Note: the PDK is modified. The flow below ran on IHP SG13G2 with a modified .lib file, in which the cells' delays, pin capacitances and power were randomly rescaled. The results are therefore not those of the original IHP SG13G2. The other PDK files (.lef, .gds, wire RC) are unchanged.

File: src/rtl/ps2_pkg.sv
// Shared types and constants for the PS/2 receive path: FSM encoding, scan-code prefixes,
// frame geometry and the odd-parity helper.
package ps2_pkg;

    typedef enum logic [1:0] {
        ST_IDLE   = 2'd0,
        ST_DATA   = 2'd1,
        ST_PARITY = 2'd2,
        ST_STOP   = 2'd3
    } ps2_state_e;

    localparam logic [7:0] PS2_PREFIX_EXT = 8'hE0;
    localparam logic [7:0] PS2_PREFIX_BRK = 8'hF0;
    localparam int         PS2_FRAME_BITS = 11;

    // True when data plus parity bit hold an odd number of ones.
    function automatic logic odd_parity_ok(input logic [7:0] data, input logic par);
        return ^{data, par};
    endfunction

endpackage

File: src/rtl/ps2_sync_fifo.sv
// Single-clock FIFO with combinational head; a push into a full FIFO is accepted
// when a pop happens in the same cycle.
module ps2_sync_fifo #(
    parameter int WIDTH = 8,
    parameter int DEPTH = 8
) (
    input  logic                     clk,
    input  logic                     rst_n,
    input  logic                     push,
    input  logic [WIDTH-1:0]         push_data,
    input  logic                     pop,
    output logic [WIDTH-1:0]         pop_data,
    output logic                     full,
    output logic                     empty,
    output logic [$clog2(DEPTH):0]   level
);

    localparam int AW = $clog2(DEPTH);
    localparam int LW = AW + 1;

    logic [WIDTH-1:0] mem_r [DEPTH];
    logic [AW-1:0]    wr_ptr_r;
    logic [AW-1:0]    rd_ptr_r;
    logic [LW-1:0]    count_r;
    logic             push_ok_s;
    logic             pop_ok_s;

    assign full      = (count_r == LW'(DEPTH));
    assign empty     = (count_r == LW'(0));
    assign level     = count_r;
    assign pop_ok_s  = pop & ~empty;
    assign push_ok_s = push & (~full | pop_ok_s);
    assign pop_data  = empty ? WIDTH'(0) : mem_r[rd_ptr_r];

    // Storage, pointers and occupancy count.
    always_ff @(posedge clk or negedge rst_n) begin
        if (!rst_n) begin
            for (int i = 0; i < DEPTH; i++) begin
                mem_r[i] <= WIDTH'(0);
            end
            wr_ptr_r <= AW'(0);
            rd_ptr_r <= AW'(0);
            count_r  <= LW'(0);
        end else begin
            if (push_ok_s) begin
                mem_r[wr_ptr_r] <= push_data;
                wr_ptr_r        <= wr_ptr_r + AW'(1);
            end
            if (pop_ok_s) begin
                rd_ptr_r <= rd_ptr_r + AW'(1);
            end
            if (push_ok_s && !pop_ok_s) begin
                count_r <= count_r + LW'(1);
            end else if (pop_ok_s && !push_ok_s) begin
                count_r <= count_r - LW'(1);
            end else begin
                count_r <= count_r;
            end
        end
    end

endmodule

File: src/rtl/ps2_rx_fifo.sv
// PS/2 device-to-host receiver: synchroniser, clock glitch filter, frame FSM with timeout,
// error pulses and a ready/valid FIFO. Define PS2_SCAN_DECODE_EN to fold E0/F0 into tags.
module ps2_rx_fifo
    import ps2_pkg::*;
#(
    parameter int FIFO_DEPTH  = 8,
    parameter int SYNC_STAGES = 2,
    parameter int FILTER_LEN  = 4,
    parameter int TIMEOUT_CYC = 50000
) (
    input  logic                          i_clk,
    input  logic                          i_clr_n,
    input  logic                          i_ps2_clk,
    input  logic                          i_ps2_data,
    input  logic                          i_ready,
    input  logic                          i_ovf_clr,
    output logic                          o_valid,
    output logic [7:0]                    o_data,
    output logic                          o_ext,
    output logic                          o_brk,
    output logic [$clog2(FIFO_DEPTH):0]   o_level,
    output logic                          o_overflow,
    output logic                          o_parity_err,
    output logic                          o_frame_err,
    output logic                          o_timeout
);

`ifdef PS2_SCAN_DECODE_EN
    localparam int EW = 10;
`else
    localparam int EW = 8;
`endif
    localparam int FW        = $clog2(FILTER_LEN + 1);
    localparam int TW        = $clog2(TIMEOUT_CYC + 1);
    localparam int DATA_BITS = PS2_FRAME_BITS - 3;

    logic [SYNC_STAGES-1:0] clk_sync_r;
    logic [SYNC_STAGES-1:0] data_sync_r;
    logic                   clk_synced_s;
    logic                   data_synced_s;
    logic                   filt_clk_r;
    logic                   filt_clk_nxt_s;
    logic [FW-1:0]          filt_cnt_r;
    logic [FW-1:0]          filt_cnt_nxt_s;
    logic                   strobe_s;

    ps2_state_e    state_r, state_nxt_s;
    logic [2:0]    bit_cnt_r, bit_cnt_nxt_s;
    logic [7:0]    shift_r, shift_nxt_s;
    logic          par_r, par_nxt_s;
    logic [TW-1:0] tcnt_r, tcnt_nxt_s;
    logic          push_r, push_nxt_s;
    logic [EW-1:0] push_word_r, push_word_nxt_s;
    logic          frame_err_nxt_s;
    logic          parity_err_nxt_s;
    logic          timeout_nxt_s;
`ifdef PS2_SCAN_DECODE_EN
    logic          ext_r, ext_nxt_s;
    logic          brk_r, brk_nxt_s;
`endif

    logic [EW-1:0] head_s;
    logic          full_s;
    logic          empty_s;
    logic          pop_s;
    logic          drop_s;
    logic          ovf_r;

    assign clk_synced_s  = clk_sync_r[SYNC_STAGES-1];
    assign data_synced_s = data_sync_r[SYNC_STAGES-1];

    // Metastability chains; idle bus level is high.
    always_ff @(posedge i_clk or negedge i_clr_n) begin
        if (!i_clr_n) begin
            clk_sync_r  <= {SYNC_STAGES{1'b1}};
            data_sync_r <= {SYNC_STAGES{1'b1}};
        end else begin
            clk_sync_r  <= {clk_sync_r[SYNC_STAGES-2:0], i_ps2_clk};
            data_sync_r <= {data_sync_r[SYNC_STAGES-2:0], i_ps2_data};
        end
    end

    // Filtered clock flips only after FILTER_LEN consecutive disagreeing samples.
    always_comb begin
        filt_clk_nxt_s = filt_clk_r;
        filt_cnt_nxt_s = FW'(0);
        if (clk_synced_s != filt_clk_r) begin
            if (filt_cnt_r == FW'(FILTER_LEN - 1)) begin
                filt_clk_nxt_s = ~filt_clk_r;
                filt_cnt_nxt_s = FW'(0);
            end else begin
                filt_cnt_nxt_s = filt_cnt_r + FW'(1);
            end
        end else begin
            filt_cnt_nxt_s = FW'(0);
        end
    end

    assign strobe_s = filt_clk_r & ~filt_clk_nxt_s;

    // Filter state register.
    always_ff @(posedge i_clk or negedge i_clr_n) begin
        if (!i_clr_n) begin
            filt_clk_r <= 1'b1;
            filt_cnt_r <= FW'(0);
        end else begin
            filt_clk_r <= filt_clk_nxt_s;
            filt_cnt_r <= filt_cnt_nxt_s;
        end
    end

    // Frame FSM next state, timeout and push/error decisions.
    always_comb begin
        state_nxt_s      = state_r;
        bit_cnt_nxt_s    = bit_cnt_r;
        shift_nxt_s      = shift_r;
        par_nxt_s        = par_r;
        tcnt_nxt_s       = tcnt_r;
        push_nxt_s       = 1'b0;
        push_word_nxt_s  = EW'(shift_r);
        frame_err_nxt_s  = 1'b0;
        parity_err_nxt_s = 1'b0;
        timeout_nxt_s    = 1'b0;
`ifdef PS2_SCAN_DECODE_EN
        ext_nxt_s        = ext_r;
        brk_nxt_s        = brk_r;
`endif
        if (state_r == ST_IDLE || strobe_s) begin
            tcnt_nxt_s = TW'(0);
        end else begin
            tcnt_nxt_s = tcnt_r + TW'(1);
        end

        case (state_r)
            ST_IDLE: begin
                if (strobe_s) begin
                    if (!data_synced_s) begin
                        state_nxt_s   = ST_DATA;
                        bit_cnt_nxt_s = 3'd0;
                    end else begin
                        frame_err_nxt_s = 1'b1;
                    end
                end else begin
                    state_nxt_s = ST_IDLE;
                end
            end
            ST_DATA: begin
                if (strobe_s) begin
                    shift_nxt_s   = {data_synced_s, shift_r[7:1]};
                    bit_cnt_nxt_s = bit_cnt_r + 3'd1;
                    if (bit_cnt_r == 3'(DATA_BITS - 1)) begin
                        state_nxt_s = ST_PARITY;
                    end else begin
                        state_nxt_s = ST_DATA;
                    end
                end else begin
                    state_nxt_s = ST_DATA;
                end
            end
            ST_PARITY: begin
                if (strobe_s) begin
                    par_nxt_s   = data_synced_s;
                    state_nxt_s = ST_STOP;
                end else begin
                    state_nxt_s = ST_PARITY;
                end
            end
            ST_STOP: begin
                if (strobe_s) begin
                    state_nxt_s = ST_IDLE;
                    if (!data_synced_s) begin
                        frame_err_nxt_s = 1'b1;
                    end else if (!odd_parity_ok(shift_r, par_r)) begin
                        parity_err_nxt_s = 1'b1;
                    end else begin
`ifdef PS2_SCAN_DECODE_EN
                        if (shift_r == PS2_PREFIX_EXT) begin
                            ext_nxt_s = 1'b1;
                        end else if (shift_r == PS2_PREFIX_BRK) begin
                            brk_nxt_s = 1'b1;
                        end else begin
                            push_nxt_s      = 1'b1;
                            push_word_nxt_s = {ext_r, brk_r, shift_r};
                            ext_nxt_s       = 1'b0;
                            brk_nxt_s       = 1'b0;
                        end
`else
                        push_nxt_s      = 1'b1;
                        push_word_nxt_s = shift_r;
`endif
                    end
                end else begin
                    state_nxt_s = ST_STOP;
                end
            end
            default: begin
                state_nxt_s = ST_IDLE;
            end
        endcase

        // A stalled frame is abandoned; no strobe can coincide with this.
        if (state_r != ST_IDLE && !strobe_s && tcnt_r == TW'(TIMEOUT_CYC - 1)) begin
            state_nxt_s   = ST_IDLE;
            bit_cnt_nxt_s = 3'd0;
            tcnt_nxt_s    = TW'(0);
            timeout_nxt_s = 1'b1;
        end else begin
            timeout_nxt_s = 1'b0;
        end
`ifdef PS2_SCAN_DECODE_EN
        if (frame_err_nxt_s || timeout_nxt_s) begin
            ext_nxt_s = 1'b0;
            brk_nxt_s = 1'b0;
        end else begin
            ext_nxt_s = ext_nxt_s;
            brk_nxt_s = brk_nxt_s;
        end
`endif
    end

    // Frame FSM registers and error pulses.
    always_ff @(posedge i_clk or negedge i_clr_n) begin
        if (!i_clr_n) begin
            state_r      <= ST_IDLE;
            bit_cnt_r    <= 3'd0;
            shift_r      <= 8'd0;
            par_r        <= 1'b0;
            tcnt_r       <= TW'(0);
            push_r       <= 1'b0;
            push_word_r  <= EW'(0);
            o_frame_err  <= 1'b0;
            o_parity_err <= 1'b0;
            o_timeout    <= 1'b0;
`ifdef PS2_SCAN_DECODE_EN
            ext_r        <= 1'b0;
            brk_r        <= 1'b0;
`endif
        end else begin
            state_r      <= state_nxt_s;
            bit_cnt_r    <= bit_cnt_nxt_s;
            shift_r      <= shift_nxt_s;
            par_r        <= par_nxt_s;
            tcnt_r       <= tcnt_nxt_s;
            push_r       <= push_nxt_s;
            push_word_r  <= push_word_nxt_s;
            o_frame_err  <= frame_err_nxt_s;
            o_parity_err <= parity_err_nxt_s;
            o_timeout    <= timeout_nxt_s;
`ifdef PS2_SCAN_DECODE_EN
            ext_r        <= ext_nxt_s;
            brk_r        <= brk_nxt_s;
`endif
        end
    end

    assign pop_s  = i_ready & ~empty_s;
    assign drop_s = push_r & full_s & ~pop_s;

    ps2_sync_fifo #(
        .WIDTH (EW),
        .DEPTH (FIFO_DEPTH)
    ) u_fifo (
        .clk       (i_clk),
        .rst_n     (i_clr_n),
        .push      (push_r),
        .push_data (push_word_r),
        .pop       (pop_s),
        .pop_data  (head_s),
        .full      (full_s),
        .empty     (empty_s),
        .level     (o_level)
    );

    // Sticky overflow; a drop in the same cycle as a clear keeps it set.
    always_ff @(posedge i_clk or negedge i_clr_n) begin
        if (!i_clr_n) begin
            ovf_r <= 1'b0;
        end else if (drop_s) begin
            ovf_r <= 1'b1;
        end else if (i_ovf_clr) begin
            ovf_r <= 1'b0;
        end else begin
            ovf_r <= ovf_r;
        end
    end

    assign o_overflow = ovf_r;
    assign o_valid    = ~empty_s;
    assign o_data     = head_s[7:0];
`ifdef PS2_SCAN_DECODE_EN
    assign o_ext      = head_s[9];
    assign o_brk      = head_s[8];
`else
    assign o_ext      = 1'b0;
    assign o_brk      = 1'b0;
`endif

endmodule

File: config.mk
export PLATFORM = ihp-sg13g2
export DESIGN_NAME = ps2_rx_fifo
export DESIGN_NICKNAME = d
export VERILOG_FILES = /design/src/rtl/ps2_pkg.sv /design/src/rtl/ps2_sync_fifo.sv /design/src/rtl/ps2_rx_fifo.sv
export SDC_FILE = /design/constraint.sdc
export NUM_CORES = 1
export LEC_CHECK = 0
export BUFFER_PORTS_ARGS = -buffer_cell sg13g2_buf_2
export CORE_MARGIN = 25
export CORE_UTILIZATION = 50
export DETAILED_ROUTE_END_ITERATION = 7
export LIB_FILES = /design/modified/sg13g2_stdcell_typ_1p20V_25C.lib
export PLACE_DENSITY_LB_ADDON = 0.15
export RECOVER_POWER = 25
export SETUP_SLACK_MARGIN = 0.2
export SYNTH_ARGS = -nofsm -noshare
export SYNTH_HDL_FRONTEND = slang
export SYNTH_SLANG_ARGS = --single-unit
File: constraint.sdc
create_clock -name i_clk -period 4.55 [get_ports i_clk]
set_clock_uncertainty 0.2 [all_clocks]
set_input_delay 0.91 -clock i_clk [delete_from_list [all_inputs] [get_ports i_clk]]
set_output_delay 0.91 -clock i_clk [all_outputs]
set_load 0.02 [all_outputs]
File: ihp-sg13g2_excerpts/config.mk
# From ihp-sg13g2/config.mk (excerpt)
# A value set with ?= is a default, which the design's own settings replace.
export DONT_USE_CELLS += \
sg13g2_lgcp_1 \
sg13g2_sighold \
sg13g2_slgcp_1 \
sg13g2_dfrbp_2
export IO_PLACER_V ?= Metal2
export IO_PLACER_H ?= Metal3
export MIN_ROUTING_LAYER    ?= Metal2
export MAX_ROUTING_LAYER    ?= Metal5
File: ihp-sg13g2_excerpts/tech.lef
# From ihp-sg13g2/lef/sg13g2_tech.lef (excerpt)
LAYER Metal2
  TYPE ROUTING ;
  DIRECTION VERTICAL ;
  PITCH 0.48 ;
  WIDTH 0.20 ;
END Metal2
LAYER Metal3
  TYPE ROUTING ;
  DIRECTION HORIZONTAL ;
  PITCH 0.42 ;
  WIDTH 0.20 ;
END Metal3
LAYER Metal4
  TYPE ROUTING ;
  DIRECTION VERTICAL ;
  PITCH 0.48 ;
  WIDTH 0.20 ;
END Metal4
LAYER Metal5
  TYPE ROUTING ;
  DIRECTION HORIZONTAL ;
  PITCH 0.42 ;
  WIDTH 0.20 ;
END Metal5
# From ihp-sg13g2/lef/sg13g2_stdcell.lef (excerpt)
SITE CoreSite
  CLASS CORE ;
  SIZE 0.48 BY 3.78 ;
END CoreSite
File: ihp-sg13g2_excerpts/setRC.tcl
# From ihp-sg13g2/setRC.tcl (excerpt)
# Resistance in kohm and capacitance in pF, per um of wire. Final timing uses extracted values instead.
set_layer_rc -layer Metal2 -resistance 2.53519E-03 -capacitance 1.69121E-04
set_layer_rc -layer Metal3 -resistance 1.54329E-03 -capacitance 1.82832E-04
set_layer_rc -layer Metal4 -resistance 6.31424E-04 -capacitance 1.66454E-04
set_layer_rc -layer Metal5 -resistance 6.84051E-04 -capacitance 8.57431E-05
set_wire_rc -signal -resistance 2.07259E-03 -capacitance 1.73072E-04
set_wire_rc -clock -resistance 2.48603E-03 -capacitance 1.44812E-04
File: ihp-sg13g2_excerpts/modified/cells.lib
/* modified .lib (not the original values) */
/* An excerpt, not the whole library; the values are the modified ones that the flow read. It holds,
   for a selection of cell families, the type with the most total area after synthesis. Some cells
   of the worst setup path after layout are included. Delay tables are given for some arcs of that
   path, cut to the rows and columns near its slews and loads. Where several tables fit an arc's
   edges, the slowest sets its delay; tables that set no delay on this path are left out. Further
   tables are examples, with their first few index points only. Other cells, attributes and tables
   are omitted. */
/* /design/modified/sg13g2_stdcell_typ_1p20V_25C.lib (modified) */
library (sg13g2_stdcell_typ_1p20V_25C) {
  delay_model : table_lookup;
  capacitive_load_unit (1,pf);
  leakage_power_unit : "1pW";
  time_unit : "1ns";
  voltage_unit : "1V";
  nom_voltage : 1.2;
  power_lut_template (POWER_7x7ds1) {
    variable_1 : input_transition_time;
    variable_2 : total_output_net_capacitance;
  }
  lu_table_template (TIMING_DELAY_7x7ds1) {
    variable_1 : input_net_transition;
    variable_2 : total_output_net_capacitance;
  }
  power_lut_template (passive_POWER_7x1ds1) {
    variable_1 : input_transition_time;
  }
  cell (sg13g2_a21oi_1) {
    area : 9.072;
    cell_leakage_power : 169.426;
    pin (Y) {
      direction : "output";
      function : "!((A1*A2)+B1)";
      max_capacitance : 0.3;
      timing () {
        related_pin : "A2";
        timing_sense : negative_unate;
        timing_type : combinational;
        cell_rise (TIMING_DELAY_7x7ds1) {
          index_1 ("0.0186, 0.0966");
          index_2 ("0.001, 0.0234");
          values ( \
            "0.0725281, 0.246115", \
            "0.109724, 0.289921" \
          );
        }
      }
    }
    pin (A1) {
      direction : "input";
      capacitance : 0.0037674;
      rise_capacitance : 0.0037324;
      fall_capacitance : 0.0038024;
    }
    pin (A2) {
      direction : "input";
      capacitance : 0.00381186;
      rise_capacitance : 0.00386977;
      fall_capacitance : 0.00375395;
    }
    pin (B1) {
      direction : "input";
      capacitance : 0.00359786;
      rise_capacitance : 0.003686;
      fall_capacitance : 0.00350974;
    }
  }
  cell (sg13g2_and4_1) {
    area : 14.5152;
    cell_leakage_power : 194.444;
    pin (X) {
      direction : "output";
      function : "(A*B*C*D)";
      max_capacitance : 0.3;
      timing () {
        related_pin : "A";
        timing_sense : positive_unate;
        timing_type : combinational;
        cell_rise (TIMING_DELAY_7x7ds1) {
          index_1 ("0.0186, 0.0966, 0.174");
          index_2 ("0.001, 0.0234, 0.039");
          values ( \
            "0.147918, 0.255645, 0.314883", \
            "0.187018, 0.295637, 0.35477", \
            "0.218952, 0.328763, 0.38829" \
          );
        }
      }
    }
    pin (A) {
      direction : "input";
      capacitance : 0.00246456;
      rise_capacitance : 0.00245066;
      fall_capacitance : 0.00247847;
    }
    pin (B) {
      direction : "input";
      capacitance : 0.00259562;
      rise_capacitance : 0.00263147;
      fall_capacitance : 0.00255976;
    }
    pin (C) {
      direction : "input";
      capacitance : 0.00259084;
      rise_capacitance : 0.00263637;
      fall_capacitance : 0.00254531;
    }
    pin (D) {
      direction : "input";
      capacitance : 0.00259912;
      rise_capacitance : 0.00265446;
      fall_capacitance : 0.00254376;
    }
  }
  cell (sg13g2_buf_1) {
    area : 7.2576;
    pin (X) {
      direction : "output";
      function : "A";
      max_capacitance : 0.3;
      timing () {
        related_pin : "A";
        timing_sense : positive_unate;
        timing_type : combinational;
        cell_rise (TIMING_DELAY_7x7ds1) {
          index_1 ("0.174, 0.3294, 0.6408");
          index_2 ("0.108, 0.18");
          values ( \
            "0.516194, 0.770772", \
            "0.556043, 0.810374", \
            "0.613693, 0.867862" \
          );
        }
      }
    }
    pin (A) {
      direction : "input";
      capacitance : 0.00230866;
      rise_capacitance : 0.00233858;
      fall_capacitance : 0.00227873;
    }
  }
  cell (sg13g2_buf_4) {
    area : 14.5152;
    cell_leakage_power : 499.284;
    pin (X) {
      direction : "output";
      function : "A";
      max_capacitance : 1.2;
    }
    pin (A) {
      direction : "input";
      capacitance : 0.00377619;
      rise_capacitance : 0.00393638;
      fall_capacitance : 0.00361601;
    }
  }
  cell (sg13g2_dfrbpq_1) {
    area : 48.9888;
    cell_leakage_power : 587.093;
    pin (Q) {
      direction : "output";
      function : "IQ";
      max_capacitance : 0.3;
      timing () {
        related_pin : "CLK";
        timing_sense : non_unate;
        timing_type : rising_edge;
        cell_rise (TIMING_DELAY_7x7ds1) {
          index_1 ("0.0186, 0.0966");
          index_2 ("0.0648, 0.108");
          values ( \
            "0.340109, 0.460847", \
            "0.378392, 0.49921" \
          );
        }
      }
    }
    pin (CLK) {
      direction : "input";
      capacitance : 0.00329592;
      rise_capacitance : 0.00353353;
      fall_capacitance : 0.00301871;
      internal_power () {
        rise_power (passive_POWER_7x1ds1) {
          index_1 ("0.0186, 0.0966");
          values ( \
            "0.0185586, 0.0179096" \
          );
        }
      }
    }
    pin (D) {
      direction : "input";
      capacitance : 0.00168935;
      rise_capacitance : 0.00167734;
      fall_capacitance : 0.00170137;
    }
    pin (RESET_B) {
      direction : "input";
      capacitance : 0.00605313;
      rise_capacitance : 0.00606494;
      fall_capacitance : 0.00604327;
    }
    ff (IQ,IQN) {
      clear : "RESET_B'";
      clocked_on : "CLK";
      next_state : "D";
    }
  }
  cell (sg13g2_inv_1) {
    area : 5.4432;
    cell_leakage_power : 70.5636;
    pin (Y) {
      direction : "output";
      function : "!(A)";
      max_capacitance : 0.3;
      timing () {
        related_pin : "A";
        timing_sense : negative_unate;
        timing_type : combinational;
        cell_rise (TIMING_DELAY_7x7ds1) {
          index_1 ("0.0186, 0.0966, 0.174");
          index_2 ("0.001, 0.0234");
          values ( \
            "0.0170687, 0.0704644", \
            "0.0330617, 0.105725", \
            "0.0410512, 0.133655" \
          );
        }
      }
    }
    pin (A) {
      direction : "input";
      capacitance : 0.0029248;
      rise_capacitance : 0.00297758;
      fall_capacitance : 0.00287202;
    }
  }
  cell (sg13g2_mux2_1) {
    area : 18.144;
    cell_leakage_power : 295.607;
    pin (X) {
      direction : "output";
      function : "(!S*A0)+(S*A1)";
      max_capacitance : 0.3;
      internal_power () {
        related_pin : "S";
        rise_power (POWER_7x7ds1) {
          index_1 ("0.0186, 0.0966, 0.174");
          index_2 ("0.001, 0.0234");
          values ( \
            "0.0154305, 0.0160775", \
            "0.0152752, 0.0158894", \
            "0.0152222, 0.015716" \
          );
        }
      }
    }
    pin (A0) {
      direction : "input";
      capacitance : 0.00328105;
      rise_capacitance : 0.00333115;
      fall_capacitance : 0.00323093;
    }
    pin (A1) {
      direction : "input";
      capacitance : 0.00340384;
      rise_capacitance : 0.00345374;
      fall_capacitance : 0.00335394;
    }
    pin (S) {
      direction : "input";
      capacitance : 0.00595937;
      rise_capacitance : 0.00601398;
      fall_capacitance : 0.00590476;
    }
  }
  cell (sg13g2_mux4_1) {
    area : 38.1024;
    pin (X) {
      direction : "output";
      function : "(A0*(!S0*!S1))+(A1*(S0*!S1))+(A2*(!S0*S1))+(A3*(S0*S1))";
      max_capacitance : 0.3;
      timing () {
        related_pin : "S0";
        timing_sense : positive_unate;
        timing_type : combinational;
        when : "(!A2 * A3 * S1)";
        cell_rise (TIMING_DELAY_7x7ds1) {
          index_1 ("0.3294, 0.6408, 1.263");
          index_2 ("0.001, 0.0234");
          values ( \
            "0.237851, 0.326933", \
            "0.303131, 0.400208", \
            "0.391046, 0.505619" \
          );
        }
      }
    }
    pin (A0) {
      direction : "input";
      capacitance : 0.00328323;
      rise_capacitance : 0.00333454;
      fall_capacitance : 0.00323193;
    }
    pin (A1) {
      direction : "input";
      capacitance : 0.00325649;
      rise_capacitance : 0.00330465;
      fall_capacitance : 0.00320835;
    }
    pin (A2) {
      direction : "input";
      capacitance : 0.00328164;
      rise_capacitance : 0.0033309;
      fall_capacitance : 0.00323237;
    }
    pin (A3) {
      direction : "input";
      capacitance : 0.00335452;
      rise_capacitance : 0.0034024;
      fall_capacitance : 0.00330662;
    }
    pin (S0) {
      direction : "input";
      capacitance : 0.00973356;
      rise_capacitance : 0.0116002;
      fall_capacitance : 0.00786694;
    }
    pin (S1) {
      direction : "input";
      capacitance : 0.0059213;
      rise_capacitance : 0.00598649;
      fall_capacitance : 0.0058561;
    }
  }
  cell (sg13g2_nand2_1) {
    area : 7.2576;
    cell_leakage_power : 111.306;
    pin (Y) {
      direction : "output";
      function : "!(A*B)";
      max_capacitance : 0.3;
    }
    pin (A) {
      direction : "input";
      capacitance : 0.00375171;
      rise_capacitance : 0.00380593;
      fall_capacitance : 0.00369749;
    }
    pin (B) {
      direction : "input";
      capacitance : 0.00387156;
      rise_capacitance : 0.00402484;
      fall_capacitance : 0.00371826;
    }
  }
  cell (sg13g2_nand2b_1) {
    area : 9.072;
    pin (Y) {
      direction : "output";
      function : "!(!A_N*B)";
      max_capacitance : 0.3;
      timing () {
        related_pin : "B";
        timing_sense : negative_unate;
        timing_type : combinational;
        cell_fall (TIMING_DELAY_7x7ds1) {
          index_1 ("0.0186, 0.0966");
          index_2 ("0.001, 0.0234");
          values ( \
            "0.0522405, 0.182858", \
            "0.0844134, 0.231793" \
          );
        }
      }
    }
    pin (A_N) {
      direction : "input";
      capacitance : 0.00291483;
      rise_capacitance : 0.00295373;
      fall_capacitance : 0.00287594;
    }
    pin (B) {
      direction : "input";
      capacitance : 0.00393298;
      rise_capacitance : 0.00408682;
      fall_capacitance : 0.00377915;
    }
  }
  cell (sg13g2_nor2_1) {
    area : 7.2576;
    cell_leakage_power : 164.189;
    pin (Y) {
      direction : "output";
      function : "!(A+B)";
      max_capacitance : 0.3;
      timing () {
        related_pin : "A";
        timing_sense : negative_unate;
        timing_type : combinational;
        cell_rise (TIMING_DELAY_7x7ds1) {
          index_1 ("0.0186, 0.0966");
          index_2 ("0.001, 0.0234, 0.039");
          values ( \
            "0.0377531, 0.155625, 0.236426", \
            "0.0590495, 0.183636, 0.264709" \
          );
        }
      }
    }
    pin (A) {
      direction : "input";
      capacitance : 0.00352719;
      rise_capacitance : 0.00349413;
      fall_capacitance : 0.00356025;
    }
    pin (B) {
      direction : "input";
      capacitance : 0.00338611;
      rise_capacitance : 0.00347161;
      fall_capacitance : 0.00330059;
    }
  }
  cell (sg13g2_o21ai_1) {
    area : 9.072;
    cell_leakage_power : 141.837;
    pin (Y) {
      direction : "output";
      function : "!((A1+A2)*B1)";
      max_capacitance : 0.3;
      timing () {
        related_pin : "A1";
        timing_sense : negative_unate;
        timing_type : combinational;
        cell_rise (TIMING_DELAY_7x7ds1) {
          index_1 ("0.0186, 0.0966, 0.174");
          index_2 ("0.001, 0.0234, 0.039");
          values ( \
            "0.0735256, 0.24599, 0.364082", \
            "0.104883, 0.281635, 0.400039", \
            "0.125272, 0.312142, 0.430979" \
          );
        }
      }
    }
    pin (A1) {
      direction : "input";
      capacitance : 0.00316926;
      rise_capacitance : 0.00325633;
      fall_capacitance : 0.00308218;
    }
    pin (A2) {
      direction : "input";
      capacitance : 0.00314016;
      rise_capacitance : 0.00331589;
      fall_capacitance : 0.00296444;
    }
    pin (B1) {
      direction : "input";
      capacitance : 0.00301705;
      rise_capacitance : 0.00310164;
      fall_capacitance : 0.00293246;
    }
  }
  cell (sg13g2_or2_1) {
    area : 9.072;
    cell_leakage_power : 249.322;
    pin (X) {
      direction : "output";
      function : "(A+B)";
      max_capacitance : 0.3;
      timing () {
        related_pin : "A";
        timing_sense : positive_unate;
        timing_type : combinational;
        cell_rise (TIMING_DELAY_7x7ds1) {
          index_1 ("0.0186, 0.0966, 0.174");
          index_2 ("0.001, 0.0234, 0.039");
          values ( \
            "0.055803, 0.121118, 0.164116", \
            "0.0925951, 0.158428, 0.201479", \
            "0.116322, 0.183015, 0.226026" \
          );
        }
      }
    }
    pin (A) {
      direction : "input";
      capacitance : 0.00237;
      rise_capacitance : 0.00236093;
      fall_capacitance : 0.00237906;
    }
    pin (B) {
      direction : "input";
      capacitance : 0.00220524;
      rise_capacitance : 0.002255;
      fall_capacitance : 0.00215546;
    }
  }
  cell (sg13g2_tielo) {
    area : 7.2576;
    cell_leakage_power : 102.391;
    pin (L_LO) {
      direction : "output";
      function : "0";
    }
  }
  cell (sg13g2_xnor2_1) {
    area : 14.5152;
    cell_leakage_power : 296.046;
    pin (Y) {
      direction : "output";
      function : "!(A^B)";
      max_capacitance : 0.3;
      timing () {
        related_pin : "A";
        timing_sense : non_unate;
        timing_type : combinational;
        cell_rise (TIMING_DELAY_7x7ds1) {
          index_1 ("0.0186, 0.0966");
          index_2 ("0.001, 0.0234");
          values ( \
            "0.041341, 0.141675", \
            "0.0622727, 0.166123" \
          );
        }
      }
      internal_power () {
        related_pin : "B";
        rise_power (POWER_7x7ds1) {
          index_1 ("0.0186, 0.0966");
          index_2 ("0.001, 0.0234");
          values ( \
            "0.00890922, 0.00887219", \
            "0.00853157, 0.00870813" \
          );
        }
      }
    }
    pin (A) {
      direction : "input";
      capacitance : 0.00708346;
      rise_capacitance : 0.00712527;
      fall_capacitance : 0.00704164;
    }
    pin (B) {
      direction : "input";
      capacitance : 0.00641127;
      rise_capacitance : 0.00643811;
      fall_capacitance : 0.00638443;
    }
  }
}
# results with the modified .lib
# Word-level counts from Yosys, hierarchy flattened
# Index checks and enable logic that the tools add are counted.
# word_totals
reg_bits,125
in_bits,6
output_inout_bits,19
elab_cells,125
# classes
add_sub_neg,7
order_cmp,3
eq_ne,12
n_mux,44
n_bitwise,14
n_reduce_logical,19
# ops
operator,n
$bwmux 64,1
$mux 16,2
$mux 8,4
$bmux 8 s3,1
$demux 8 s3,1
$mux 1,18
$mux 3,6
$add 16x1->16 const B,1
$eq 16x16->1 const B,1
$add 3x1->3 const B,4
$mux 2,6
$reduce_xor 9->1,1
$ge 4x4->1 const B,2
$mux 4,2
$not 3->4,2
$pmux 2 s4,1
$and 1x1->1,6
$ne 3x2->1 const B,2
$pmux 3 s2,1
$reduce_bool 2->1,3
$logic_and 1x1->1,5
$not 1->1,5
$add 4x1->4 const B,1
$eq 2x2->1 const B,2
18 further kinds,21

# Longest topological paths before layout
# depth
word_depth,10
mapped_depth,7
depth_no_buf,4

# Hierarchy
# Synthesis repeated with hierarchy kept, for this count alone.
# hier_totals
cells_unflattened,520
hier_area_um2,10709.8
# modules_own_cells
module,instances,cells_each,area_per_inst_um2,seq_area_each_um2
ps2_sync_fifo,1,320,6703.7,3625.2
ps2_rx_fifo,1,200,4006.1,2498.4

# Worst setup path before layout
# OpenSTA, ideal clock, no wires.
# synth_path
path_type,reg-to-output
startpoint,register u_fifo.rd_ptr_r[0]
endpoint,output port o_data[0]
arrival_time_ns,1.060
required_time_ns,3.440
setup_slack_ns,2.380
path_stages_with_launch,6
path_buffers,2
cell_sequence,dfrbpq_1 -> buf_4 -> buf_8 -> mux4_1 -> nand2_1 -> a21oi_1
# synth_between
elab_chain_cells,5
# synth_lines
element,line_no,source
start: declaration,ps2_sync_fifo.sv:23,logic [AW-1:0] rd_ptr_r;
start signal: assignment,ps2_sync_fifo.sv:50,rd_ptr_r <= rd_ptr_r + AW'(1);
$not 3->4 (not written as such),ps2_sync_fifo.sv:33,assign pop_data = empty ? WIDTH'(0) : mem_r[rd_ptr_r];
$bmux 8 s3,ps2_sync_fifo.sv:33,
$mux 8 (not written as such) (2 in series),ps2_sync_fifo.sv:33,
$mux 8,ps2_sync_fifo.sv:33,
end: declaration,ps2_rx_fifo.sv:18,"output logic [7:0] o_data,"
# No other way between the ends. The select of a mux whose other input is x is not followed.

# Worst setup path after layout
# layout_path
startpoint,register u_fifo.rd_ptr_r[0]
endpoint,output port o_data[7]
# Same word-level chain as after synthesis.

# The excerpt's cells in the synthesized netlist
# synth_cells_by_type
cell,n,total_area_um2
dfrbpq_1,125,6123.6
mux2_1,78,1415.2
mux4_1,16,609.6
xnor2_1,24,348.4
buf_4,14,203.2
o21ai_1,20,181.4
nor2_1,23,166.9
buf_1,19,137.9
a21oi_1,15,136.1
nand2_1,18,130.6
nand2b_1,14,127.0
and4_1,6,87.1
inv_1,13,70.8
or2_1,7,63.5
tielo,1,7.3
types not in the excerpt (22),80,981.6
all cells,473,10790.2

# Worst setup path after layout, arc by arc
# Loads are pin plus wire capacitance. Wire resistance can move a delay away from a plain table lookup.
# layout_path_start
path_type,reg-to-output
launch_clock_arrival_ns,0.4803
# layout_path_arcs
cell,arc,edges,wire_delay_in_ns,in_slew_ns,fanout,load_pF,arc_delay_ns
dfrbpq_1,CLK->Q,rise->rise,0.0000,0.0335,8,0.0710,0.3643
buf_1,A->X,rise->rise,0.0001,0.2933,8,0.1132,0.5632
mux4_1,S0->X,rise->rise,0.0030,0.5869,1,0.0056,0.3117
nand2b_1,B->Y,rise->fall,0.0000,0.0588,1,0.0054,0.0965
a21oi_1,A2->Y,fall->rise,0.0001,0.0662,1,0.0063,0.1371
buf_2,A->X,rise->rise,0.0001,0.1402,1,0.0228,0.1796
# layout_capture
arrival_time_ns,2.1364
required_time_ns,3.4400
setup_slack_ns,1.3036

# results with the modified .lib
==> tab_implementation.tex <==
\begin{tabular}{lr}
\hline
Metric & Value \\
\hline
\multicolumn{2}{l}{\textbf{Placement}} \\
Final weighted congestion of routability-driven global placement & 0.480 \\
Post-detailed-placement half-perimeter wirelength & 10.8 mm \\
Count of input and output buffers & 22 \\
DP Area & 10700 sq um \\
Post-place setup slack & 1.59 ns \\
\multicolumn{2}{l}{\textbf{Critical path}} \\
Worst path cell trace & buf\_1, mux4\_1, nand2b\_1, a21oi\_1, buf\_2 \\
Cell count of the worst reg-to-reg path & 4 \\
Beginning of the critical path & u\_fifo.rd\_ptr\_r[0]\$\_DFFE\_PN0P\_ \\
Delay of the slowest cell on the worst path & 0.56 ns \\
Critical path required time & 3.44 ns \\
Source of the worst register-to-register timing path & push\_r\$\_DFF\_PN0\_ \\
Arrival @ worst endpoint & 2.14 ns \\
Worst-path maximum fanout & 8 \\
Slowest stage cell, crit path & buf\_1 \\
Worst setup path category & flop to primary output \\
Nature of the critical path startpoint & flop \\
Worst Setup End Kind & primary output \\
\multicolumn{2}{l}{\textbf{Logic synthesis}} \\
Fraction of the yosys area taken by sequential cells & 56.8\% \\
Synth Cell Area & 10800 sq um \\
Yosys warning count & 1 \\
Number of synthesized register bits & 125 \\
Cell count after synthesis & 473 \\
Netlist cell types & 37 \\
Leading register cell type out of synthesis & dfrbpq\_1 \\
Post-Synthesis Mean Instance Area & 22.8 sq um \\
\multicolumn{2}{l}{\textbf{Layout}} \\
Fraction of final layout cells with drive strength greater than 1 & 14.3\% \\
Non-Filler Cell Area, Final & 12300 sq um \\
Fin nets & 542 \\
Area added between synthesis and finish & 13.6\% \\
Antenna cells & 0 \\
Filler cell count & 1003 \\
\multicolumn{2}{l}{\textbf{Floorplanning}} \\
Count of standard-cell rows & 38 \\
Die Footprint & 38800 sq um \\
Die Wd & 197 um \\
Core ar. & 21000 sq um \\
Height of the chip & 197 um \\
IO Pins & 25 \\
Total number of tap cells & 0 \\
Starting Density & 51.3\% \\
\multicolumn{2}{l}{\textbf{Clock tree}} \\
Insertion delay of the later-clocked pin in the worst-skew pair & 0.48 ns \\
Clock Root Buffer & buf\_8 \\
Cts bufs inserted & 49 \\
Post-CTS repair timing setup buffer count & 0 \\
H-tree level count & 5 \\
TritonCTS clock tree & built \\
Clk sink count & 125 \\
Buffer levels on the longest clock path & 3 \\
Clock-pin transition on the worst setup and hold timing paths & 0.03 ns \\
\multicolumn{2}{l}{\textbf{Detailed routing}} \\
DRC violations left & 0 \\
Wire length after detailed routing & 15.7 mm \\
Avg Vias per Cell & 6.70 \\
Wire length on Metal2 & 8.30 mm \\
Count of TritonRoute iterations in the first routing pass & 4 \\
Detailed-routed wire length on Metal4 & 134 um \\
Violation count after the first detailed-routing iteration & 165 \\
Vias post-DR & 3599 \\
Average routed wire per standard cell & 29.2 um \\
Remaining antenna violation count after routing & 0 \\
Routed length on Metal3 & 7.26 mm \\
\multicolumn{2}{l}{\textbf{Global route}} \\
Number of global-route vias before repair & 3879 \\
Layer with the highest usage & Metal2 \\
Maximum number of pins on one net before global-route repair & 17 \\
GR Util All Layers & 5.59\% \\
Total gr overflow & 0 \\
Antenna violations before repair & 0 \\
Global routing usage on Metal3 & 9.44\% \\
Wire length of the first global-routing pass & 25.3 mm \\
Metal2 track utilization from global routing & 13.3\% \\
GR Layer Usage Metal4 & 0\% \\
\multicolumn{2}{l}{\textbf{Timing}} \\
Relative slew slack & 55.1\% \\
Number of hold violations in the final report & 0 \\
Setup slack of the critical path after layout & 1.30 ns \\
Top achievable clock speed & 308 MHz \\
Unrepaired setup endpoints after global routing & no \\
Measured slew at the worst slew-check pin & 1.13 ns \\
Final worst path period share & 71.3\% \\
Minimum clock period & 3.25 ns \\
Final setup vio count & 0 \\
Setup TNS & 0 ns \\
Number of max-fanout violations in the final report & 1 \\
Max Slew Vio Count & 0 \\
\multicolumn{2}{l}{\textbf{Hold path}} \\
Hold/Removal Path Class & flop to flop \\
Worst Hold Launch & shift\_r[0]\$\_DFFE\_PN0P\_ \\
Hold Path Stages & 0 \\
\multicolumn{2}{l}{\textbf{Power and ir drop}} \\
Cell leakage power & 1070 nW \\
Total power consumption of the routed design & 4.53 mW \\
Power per standard cell area & 369 nW/um\^{}2 \\
Max IR drop VDD & 4.87 mV \\
\multicolumn{2}{l}{\textbf{Status}} \\
Outcome & finished, violations left \\
Violated checks & max-fanout violations \\
\multicolumn{2}{l}{\textbf{Run}} \\
Number of maximum-capacitance constraint violations & 0 \\
\hline
\end{tabular}
-- worst max-delay path, delay by kind of cell (launching register included) --
kind            cells  cell delay [ns]
compound gates      1             0.14
buf+inv             2             0.74
flops               1             0.36
mux                 1             0.31
simple gates        1             0.10
-- synthesized netlist by cell type (9+ instances only) --
library cell | instances | area share (%)
inv_1 | 13 | 0.66
nand3_1 | 9 | 0.76
mux2_1 | 78 | 13
o21ai_1 | 20 | 1.7
dfrbpq_1 | 125 | 57
nand2_1 | 18 | 1.2
buf_1 | 19 | 1.3
nor4_1 | 12 | 1.2
a21oi_1 | 15 | 1.3
nand2b_1 | 14 | 1.2
buf_4 | 14 | 1.9
nor2_1 | 23 | 1.5
mux4_1 | 16 | 5.6
xnor2_1 | 24 | 3.2
-- per-stage QoR --
| step | instances | hold WS (ns) | utilization, % |
|---|---|---|---|
| finish | 537 | 0.0442 | 58.3 |
| detailed placement | 483 | -0.00948 | 50.8 |
| CTS | 537 | 0.0478 | 58.4 |
| global placement | 483 | -0.0126 | 50.8 |
| global route | 537 | 0.0640 | 58.3 |
| floorplan | 474 | -0.0136 | - |
-- flip-flops by register name, indices dropped and copies added, names as in the netlist --
signal / flops
bit_cnt_r: 3
clk_sync_r: 2
data_sync_r: 2
filt_clk_r: 1
filt_cnt_r: 3
o_frame_err: 1
o_overflow: 1
o_parity_err: 1
o_timeout: 1
par_r: 1
push_r: 1
push_word_r: 8
shift_r: 8
state_r: 2
tcnt_r: 16
u_fifo.level: 4
u_fifo.mem_r: 64
u_fifo.rd_ptr_r: 3
u_fifo.wr_ptr_r: 3
-- kinds of logic (layout without fill, tap and decap cells) --
| kind of cell | after synthesis | in the layout | share of synthesized area [%] |
|---|---|---|---|
| multiplexers | 94 | 94 | 18.8 |
| flip-flops | 125 | 125 | 56.8 |
| XOR/XNOR | 30 | 30 | 4.04 |
| buffers and inverters | 61 | 124 | 5.87 |
| AND/OR/NAND/NOR | 122 | 122 | 11.0 |
| other | 1 | 2 | 0.0673 |
| AO/OA/AOI/OAI | 40 | 40 | 3.55 |
-- final timing paths --
check / to / slack, ns
min in group asynchronous: filt_cnt_r[1]$_DFF_PN0_ / 0.61
max: o_data[7] / 1.30
max in group asynchronous: u_fifo.mem_r[26]$_DFFE_PN0P_ / 2.36
min: push_word_r[0]$_DFF_PN0_ / 0.04
max reg2reg: u_fifo.mem_r[30]$_DFFE_PN0P_ / 2.25
min reg2reg: push_word_r[0]$_DFF_PN0_ / 0.04
-- cell type report --
cell class / count / area [sq um] / share of cell area (%)
inverter: 14 / 78.0 / 0.637
timing repair buffer: 58 / 475 / 3.88
multi-input combinational: 286 / 4020 / 32.8
clock buffer: 52 / 1550 / 12.6
tie: 2 / 14.5 / 0.118
sequential: 125 / 6120 / 50.0
-- placed cells by master, fill, tap and decap left out --
master	synthesis	routed
buf_1	19	36
nand3_1	9	9
buf_8	6	33
nand2b_1	14	14
buf_2	8	20
buf_16	0	16
and2_1	5	5
dlygate4sd3_1	0	2
or2_2	1	1
nor3_2	1	1
nor2b_1	2	3
nor4_1	12	12
and4_1	6	6
inv_1	13	13
nor4_2	2	2
a21o_1	2	2
mux4_1	16	16
or4_1	3	3
inv_2	1	1
or2_1	7	7
and3_1	3	3
nand3b_1	3	3
dfrbpq_1	125	125
xor2_1	6	6
a221oi_1	1	1
a21oi_1	15	16
nor3_1	4	4
nand4_1	5	5
nand2_1	18	18
mux2_1	78	78
or3_1	3	3
o21ai_1	20	20
tielo	1	2
nor2_1	23	23
buf_4	14	3
xnor2_1	24	24
a22oi_1	1	1
-- report_power, final --
group	switching, mW	internal, mW
clock network	0.435	1.13
logic	0.113	0.194
registers	0.0481	2.60
-- routing by layer --
layer,vias to the layer above,share of wire (%)
Metal3,49,46
Metal4,0,0.85
Metal2,1654,53
Metal1,1896,-
Metal5,-,0
-- timing repair --
| item | CTS | global route |
|---|---|---|
| hold buffers | 2 | 0 |
| resized for setup | 0 | 0 |
| hold endpoints to repair | 2 | 0 |
Power figures use the tool's default switching activity.
